==> src/rtl/awg_seq_ctrl.sv <==
// Segment sequencer for the waveform generator: plays a table of segments, each for an exact cycle count.
// Optional build macro AWG_SEQ_REPEAT_EN adds rep_cnt/pass_idx for a fixed number of passes.
module awg_seq_ctrl #(
  parameter int DEPTH    = 8,
  parameter int DWELL_W  = 16,
  parameter int TICK_DIV = 50000
) (
  input  logic                       clk,
  input  logic                       rst,
  input  logic                       cfg_we,
  input  logic [$clog2(DEPTH)-1:0]   cfg_addr,
  input  logic [4:0]                 cfg_wave,
  input  logic [11:0]                cfg_freq,
  input  logic [7:0]                 cfg_amp,
  input  logic [7:0]                 cfg_phase,
  input  logic [DWELL_W-1:0]         cfg_dwell,
  input  logic [$clog2(DEPTH):0]     cfg_len,
  input  logic                       loop_en,
  input  logic                       start,
  input  logic                       stop,
`ifdef AWG_SEQ_REPEAT_EN
  input  logic [7:0]                 rep_cnt,
  output logic [7:0]                 pass_idx,
`endif
  output logic [4:0]                 state,
  output logic [11:0]                state_freq,
  output logic [7:0]                 state_amp,
  output logic [7:0]                 state_phase,
  output logic                       busy,
  output logic [$clog2(DEPTH)-1:0]   seg_idx,
  output logic                       done,
  output logic [1:0]                 fsm_state
);

  localparam int AW = $clog2(DEPTH);
  localparam int PW = (TICK_DIV > 1) ? $clog2(TICK_DIV) : 1;
  localparam logic [PW-1:0] PRESC_MAX = PW'(TICK_DIV - 1);
  localparam logic [4:0]    WAVE_MUTE = 5'd10;

  typedef enum logic [1:0] {S_IDLE = 2'd0, S_RUN = 2'd1, S_DONE = 2'd2} fsm_t;

  fsm_t state_q, state_n;

  // Control strobes (start, stop, cfg_we) are level-sampled on every rising edge;
  // there is no backpressure, so a one-cycle pulse is one request.
  logic [4:0]         tbl_wave  [DEPTH];
  logic [11:0]        tbl_freq  [DEPTH];
  logic [7:0]         tbl_amp   [DEPTH];
  logic [7:0]         tbl_phase [DEPTH];
  logic [DWELL_W-1:0] tbl_dwell [DEPTH];

  logic [PW-1:0]      presc_q;
  logic [DWELL_W-1:0] dwell_cnt_q;
  logic [DWELL_W-1:0] cur_dwell_q;
  logic               tick, dwell_last, seg_end, is_last, more_pass;
  logic               load_en;
  logic [AW-1:0]      load_idx;

  always_ff @(posedge clk) begin
    if (cfg_we) begin
      tbl_wave[cfg_addr]  <= cfg_wave;
      tbl_freq[cfg_addr]  <= cfg_freq;
      tbl_amp[cfg_addr]   <= cfg_amp;
      tbl_phase[cfg_addr] <= cfg_phase;
      tbl_dwell[cfg_addr] <= cfg_dwell;
    end
  end

  // A dwell of zero behaves as one tick.
  assign tick       = (presc_q == PRESC_MAX);
  assign dwell_last = (cur_dwell_q == '0) || (dwell_cnt_q == cur_dwell_q - DWELL_W'(1));
  assign seg_end    = (state_q == S_RUN) && tick && dwell_last;
  assign is_last    = ({1'b0, seg_idx} + (AW+1)'(1)) >= cfg_len;

`ifdef AWG_SEQ_REPEAT_EN
  logic [7:0] pass_q, rep_q;
  assign more_pass = (pass_q != rep_q);
  assign pass_idx  = pass_q;

  always_ff @(posedge clk) begin
    if (rst) begin
      pass_q <= '0;
      rep_q  <= '0;
    end else if (state_n != S_RUN) begin
      pass_q <= '0;
    end else if (load_en && state_q != S_RUN) begin
      pass_q <= '0;
      rep_q  <= rep_cnt;
    end else if (load_en && is_last) begin
      pass_q <= pass_q + 8'd1;
    end
  end
`else
  assign more_pass = 1'b0;
`endif

  always_ff @(posedge clk) begin
    if (rst) state_q <= S_IDLE;
    else     state_q <= state_n;
  end

  always_comb begin
    state_n = state_q;
    if (stop) begin
      state_n = S_IDLE;
    end else begin
      case (state_q)
        S_IDLE:  if (start && cfg_len != '0) state_n = S_RUN;
        S_RUN:   if (seg_end && is_last && !loop_en && !more_pass) state_n = S_DONE;
        S_DONE:  state_n = S_IDLE;
        default: state_n = S_IDLE;
      endcase
    end
  end

  // Decide whether a segment is latched on this edge, and which one.
  always_comb begin
    load_en  = 1'b0;
    load_idx = '0;
    if (state_n == S_RUN) begin
      if (state_q != S_RUN) begin
        load_en = 1'b1;
      end else if (seg_end) begin
        load_en = 1'b1;
        if (!is_last) load_idx = seg_idx + AW'(1);
      end
    end
  end

  always_ff @(posedge clk) begin
    if (rst || state_n != S_RUN) begin
      state       <= WAVE_MUTE;
      state_freq  <= '0;
      state_amp   <= '0;
      state_phase <= '0;
      seg_idx     <= '0;
      cur_dwell_q <= '0;
    end else if (load_en) begin
      state       <= tbl_wave[load_idx];
      state_freq  <= tbl_freq[load_idx];
      state_amp   <= tbl_amp[load_idx];
      state_phase <= tbl_phase[load_idx];
      seg_idx     <= load_idx;
      cur_dwell_q <= tbl_dwell[load_idx];
    end
    busy <= !rst && (state_n == S_RUN);
    done <= !rst && (state_n == S_DONE);
  end

  always_ff @(posedge clk) begin
    if (rst || state_n != S_RUN || load_en) begin
      presc_q     <= '0;
      dwell_cnt_q <= '0;
    end else begin
      presc_q <= tick ? '0 : presc_q + PW'(1);
      if (tick) dwell_cnt_q <= dwell_cnt_q + DWELL_W'(1);
    end
  end

  assign fsm_state = state_q;

endmodule

==> config.mk <==
export PLATFORM = asap7
export DESIGN_NAME = awg_seq_ctrl
export DESIGN_NICKNAME = d
export VERILOG_FILES = /design/src/rtl/awg_seq_ctrl.sv
export SDC_FILE = /design/constraint.sdc
export NUM_CORES = 1
export LEC_CHECK = 0
export BUFFER_PORTS_ARGS = -buffer_cell BUFx2_ASAP7_75t_R
export CAP_MARGIN = 20
export CORE_MARGIN = 1
export CORE_UTILIZATION = 60
export CORNER = TC
export DETAILED_ROUTE_END_ITERATION = 10
export GPL_TIMING_DRIVEN = 0
export PLACE_DENSITY_LB_ADDON = 0.1
export SETUP_SLACK_MARGIN = 5.0
export SYNTH_ARGS = -nofsm -noshare
export SYNTH_HDL_FRONTEND = slang
export SYNTH_SLANG_ARGS = --single-unit
==> constraint.sdc <==
# times in ps, capacitances in fF
create_clock -name clk -period 655 [get_ports clk]
set_clock_uncertainty 5 [all_clocks]
set_input_delay 0 -clock clk [delete_from_list [all_inputs] [get_ports clk]]
set_output_delay 0 -clock clk [all_outputs]
set_load 2 [all_outputs]
Yosys cells after proc, flatten, opt, wreduce, memory -nomap -nowiden:

Memories as Yosys holds them, arrays and structs flattened. A register that Yosys moved wholly into a read port is not among the register bits.
Cells that the tools add are included.

* bits in writable memories: 392
* memories kept: 5
* output and inout port bits: 40
* flip-flop bits (word level): 39

* magnitude comparators: 1
* eq/ne operators: 7
* add/subtract/negate cells: 5
* muxes and demuxes: 13
* reductions and logical operators: 16

Memories
* tbl_dwell: words 8, width 16, rd ports 1, clocked after Yosys merged registers in 1, write ports 1, RTL line 50 `logic [DWELL_W-1:0] tbl_dwell [DEPTH];`
* tbl_freq: words 8, width 12, rd ports 1, clocked after Yosys merged registers in 1, write ports 1, RTL line 47 `logic [11:0] tbl_freq [DEPTH];`
* tbl_amp: words 8, width 8, rd ports 1, clocked after Yosys merged registers in 1, write ports 1, RTL line 48 `logic [7:0] tbl_amp [DEPTH];`
* tbl_phase: words 8, width 8, rd ports 1, clocked after Yosys merged registers in 1, write ports 1, RTL line 49 `logic [7:0] tbl_phase [DEPTH];`
* tbl_wave: words 8, width 5, rd ports 1, clocked after Yosys merged registers in 1, write ports 1, RTL line 46 `logic [4:0] tbl_wave [DEPTH];`

Operators with widths (count)
* 16-bit by 1-bit adder with 16-bit output (second input constant): 2
* 16-bit == test: 1
* 16-bit == test (second input constant): 1
* 16-bit logical NOT: 1
* 16-bit by 1-bit subtractor with 16-bit output (second input constant): 1
* 3-bit two-way mux: 4
* 1-bit logical AND: 7
* 2-bit two-way mux: 3
* 1-bit two-way mux: 5
* 3-bit by 1-bit adder with 4-bit output (second input constant): 1
* 2-bit by 1-bit == test with 1-bit output (second input constant): 2
* 4-bit greater-or-equal comparator: 1
* 2-bit by 1-bit != test with 1-bit output (second input constant): 2
* 2-bit one-hot mux with 2 select lines: 1
* 4-bit nonzero test: 1
* 3-bit by 1-bit adder with 3-bit output (second input constant): 1
* 1-bit logical OR: 3
* 2-bit == test (second input constant): 1
* 1-bit logical NOT: 2
* 2-bit logical NOT: 1
* 2-bit OR reduction: 1

Longest topological paths before layout:

* depth after elaboration: 13
* mapped depth: 15

Least setup slack after synthesis:

Ideal clock, no wire load.

* path kind: reg2reg
* from: register cur_dwell_q[3] (read register of tbl_dwell)
* to: register cur_dwell_q[2] (read register of tbl_dwell)
* cell stages (with the launch flop): 15
* arrival: 506.1 ps
* required time: 630.0 ps
* library setup time: 20.0 ps
* slack: 124.0 ps
* cell sequence: DFFHQNx1 > AND4x1 > BUFx2 > AND3x1 > XNOR2x2 > OR5x1 > OR4x1 > NAND2x1 > BUFx3 > AND4x1 > BUFx4f > AND2x2 > BUFx2 > AO21x1 > OA31x2

* longest elaborated chain between the ends: 11

RTL lines
* start, declared: RTL line 54 `logic [DWELL_W-1:0] cur_dwell_q;`
* 16-bit by 1-bit subtractor with 16-bit output: RTL line 71 `assign dwell_last = (cur_dwell_q == '0) || (dwell_cnt_q == cur_dwell_q - DWELL_W'(1));`
* 16-bit == test: RTL line 71
* 1-bit logical OR (*): RTL line 71
* 1-bit logical AND (*): RTL line 72 `assign seg_end = (state_q == S_RUN) && tick && dwell_last;`
* 1-bit logical AND (2 in a row): RTL line 109 `S_RUN: if (seg_end && is_last && !loop_en && !more_pass) state_n = S_DONE;`
* 2-bit two-way mux: RTL line 109
* 2-bit one-hot mux with 2 select lines: RTL line 107 `case (state_q)`
* 2-bit two-way mux: RTL line 104 `if (stop) begin`
* 2-bit by 1-bit == test with 1-bit output / 2-bit by 1-bit != test with 1-bit output (equally long branches): RTL line 120, 131
* 3-bit two-way mux, or another cell as far along: RTL line 120 `if (state_n == S_RUN) begin`

Every way passes the cells marked *; elsewhere a longest branch is shown, timed or not.
A chain may end at the register's enable or synchronous reset.

Final worst setup path:

* from: register cur_dwell_q[1] (read register of tbl_dwell)
* to: register state_amp[7] (read register of tbl_amp)

* longest elaborated chain between the ends: 11

RTL lines
* 16-bit by 1-bit subtractor with 16-bit output: RTL line 71
* 16-bit == test: RTL line 71
* 1-bit logical OR (*): RTL line 71
* 1-bit logical AND (*): RTL line 72
* 1-bit logical AND (2 in a row): RTL line 109
* 2-bit two-way mux: RTL line 109
* 2-bit one-hot mux with 2 select lines: RTL line 107
* 2-bit two-way mux: RTL line 104
* 2-bit by 1-bit == test with 1-bit output / 2-bit by 1-bit != test with 1-bit output (equally long branches): RTL line 120, 131
* 3-bit two-way mux, or another cell as far along: RTL line 120
* end, declared: RTL line 27 `output logic [7:0] state_amp,`

Marks and branches as above.

==> impl_results.md <==
* Outcome: complete, but fails checks
* Violated checks: hold timing
* Cell area after synthesis at ~310 um^2
* Pwr/cell area at 6690 mW/mm^2
* Area growth syn-to-layout at 14.9%
* CTS sink count at between 400 and 500
* Via density at 8.50
* DIE HEIGHT at roughly 25 um
* Root buffer cell: BUFx8
* Syn_area_per_cell at 0.135 um^2
* Clock Latency Late Sink at ~100 ps
* Die area at about 620 um^2
* Worst r2r path cells at 14
* First-pass GRT wire length at approximately 13000 um
* Fillers at 2597
* Hold path startpoint: cfg_amp[6]
* Die width at about 25 um
* Syn nets at approximately 2400
* Maximum fanout along the worst path at 10
* Tot GR Track Use at 0.171
* Yosys Warn Count at 1
* Startpoint Class: flop
* Post-synthesis cell type count at 35
* DRC at 0
* Main synth FF type: DFFHQNx1
* H-tree levels at 1
* Fin crit share at 0.976
* Clk slew on worst S/H paths at around 23 ps
* WHS Endpoint: tbl_amp[4][6]
* Hold path cells at 6
* Max Root-Sink Buffers at 3
* Share of layout cells above drive strength 1 at 0.307
* R2R Path Start: cur_dwell_q[1]
* Worst R2R Setup Slack at roughly 16 ps
* CTS tree: done
* Slew headroom at 0.682
* Ports at 102
* CP Class: flop to flop
* Post-CTS setup buffer count at 0
* Diodes inserted at 0
* Vias in the first global route at around 22000
* Drt wl/cell at ~3 um
* Iteration-0 DRC count of the detailed router at 570
* Max Fclk at around 1.6 GHz
* RSZ-0062 raised after global routing: false
* Global route overflow at 0
* Core Region at ~520 um^2
* Worst r2r dst: state_amp[7]
* Post-DRT Antenna Nets at 0
* Cell Rows at 84
* TritonCTS Buffers at 26
* Max Slew Vio Count at 0
* Worst path required time at 732 ps
* Peak supply drop at around 2.7 mV
* IO Port Bufs at 101
* Largest net degree at the start of global routing at 26
* Actual slew at the worst max-slew pin at about 100 ps
* Crit path DAT at between 700 and 800 ps
* Final critical-path required period at between 600 and 700 ps
* Async S/R FF share, synth at 0
* Total of max-cap violations at 0
* Post-Syn Instances at between 2000 and 2500
* Sum Neg Setup Slack at 0 ps
* Drt pass-1 iters at 5
* Setup Viol. Count Final at 0
* Static leakage power at 305 nW
* Most common cell after layout, fill and taps aside: BUFx2
* Most frequent cells in the layout: BUFx2 (591), AO21x1 (531), DFFHQNx1 (477)
* WHS at -1.95 ps
* Hold WC Path Type: input port to flop
* Hpwl dp at about 6000 um
* Sequential-to-total area share from yosys stat at 0.445
* Initial Util at 0.607
* DRT Wirelength at approximately 9000 um
* Final Hold Fails at 3
* Routed vias at roughly 25000
* NumNets Final at roughly 2800
* Synth Register Bits at 480
* Finished Core Util at 0.697
* Critical Path Sink Type: flop
* Final GP Congestion at a little over 0.6
## metal layers
layer  GRT usage  up-vias  routed length, um
M7             0        -                  0
M6             0        0                  6
M5        0.0329       11                252
M4        0.0594      237               1460
M3         0.351     2241               4320
M2         0.388    13600               2960
M1             -     9020                  -
## power breakdown
part | internal [mW] | switching [mW]
sequential | 1.12 | 0.116
combinational | 0.300 | 0.198
clock | 0.372 | 0.312
## cells in the mapped netlist (all sizes together) (3+ instances only)
cell type | n | area share
AND2 | 34 | 0.0095
AND3 | 152 | 0.042
AND4 | 20 | 0.0065
AND5 | 5 | 0.0019
AO21 | 531 | 0.15
AO211 | 3 | 0.0022
AO221 | 81 | 0.038
AO31 | 3 | 0.0022
AOI21 | 22 | 0.0082
AOI211 | 41 | 0.023
AOI221 | 10 | 0.0065
BUF | 192 | 0.045
DFFHQN | 480 | 0.45
INV | 74 | 0.010
NAND2 | 32 | 0.0089
NAND3 | 4 | 0.0020
NOR2 | 402 | 0.11
OA21 | 97 | 0.031
OA211 | 16 | 0.0059
OA31 | 6 | 0.0042
OAI21 | 15 | 0.0056
OAI22 | 6 | 0.0028
OR2 | 20 | 0.0056
OR3 | 28 | 0.0078
OR4 | 20 | 0.0065
OR5 | 6 | 0.0022
XNOR2 | 21 | 0.011
XOR2 | 6 | 0.0031
## cells by family (layout without fill, tap and decap cells)
kind of cell | Yosys count | count (layout) | share of synthesized area
AO/OA/AOI/OAI | 836 | 836 | 0.280
XOR/XNOR | 27 | 27 | 0.0138
flip-flops | 480 | 480 | 0.445
buffers and inverters | 266 | 717 | 0.0554
AND/OR/NAND/NOR | 725 | 725 | 0.206
## sequential cells by signal, summed over array words and instances, names as in the netlist, 5 cells and up
name         flops
tbl_dwell      128
state_freq      12
tbl_wave        40
state_phase      8
tbl_phase       64
tbl_amp         64
cur_dwell_q     16
dwell_cnt_q     16
state            5
state_amp        8
tbl_freq        96
presc_q         16
## worst max-delay path by stage
stage,start,to,slack (ps),depth (start not counted)
3_3_place_gp,cur_dwell_q[3],state_amp[2],25,14
4_1_cts,cur_dwell_q[3],state_freq[8],20,14
3_5_place_dp,cur_dwell_q[4],state_amp[4],24,14
5_1_grt,cur_dwell_q[1],cur_dwell_q[4],6,14
2_1_floorplan,cur_dwell_q[3],cur_dwell_q[2],124,14
6_report,cur_dwell_q[1],state_amp[7],16,14
## stage by stage
stage                     power (mW)  cell area [um^2]  std cells  hold WS, ps  setup slack [ps]
final                           2.42               361       2953        -1.95              16.0
after global routing            2.46               361       2953        0.193              6.42
after CTS                       2.40               361       2953       0.0199              19.7
after detailed placement        1.71               327       2603         32.0              23.7
after global placement          1.70               327       2603         31.2              25.0
after floorplan                 1.64               314       2334         3.20               124
## layout make-up
cell class	count	area, um^2	share of cell area
Clock buffer	43	11.5	0.0319
Tap cell	168	4.90	0.0136
Inverter	74	3.24	0.00897
Clock inverter	4	0.787	0.00218
Multi-Input combinational cell	1588	157	0.435
Timing Repair Buffer	404	29.5	0.0816
Sequential cell	480	140	0.388
Buffer	192	14.2	0.0393
## critical path, cell delays in order, from the launching register on
cell	delay, ps
DFFHQNx1	80
AND4x1	40
BUFx2	30
AND3x1	35
XNOR2x2	38
OR5x1	45
OR4x1	55
NAND2x1	28
BUFx3	34
AND4x1	50
BUFx4f	36
AND2x2	35
BUFx2	44
AO21x1	28
OA31x2	27
## what timing repair did
action	in CTS	in global routing
endpoints found under the setup margin	0	6
resized for setup	0	3
hold buffers	303	0
hold endpoints to repair	414	0
No activity file was read; power rests on OpenSTA's default activity.
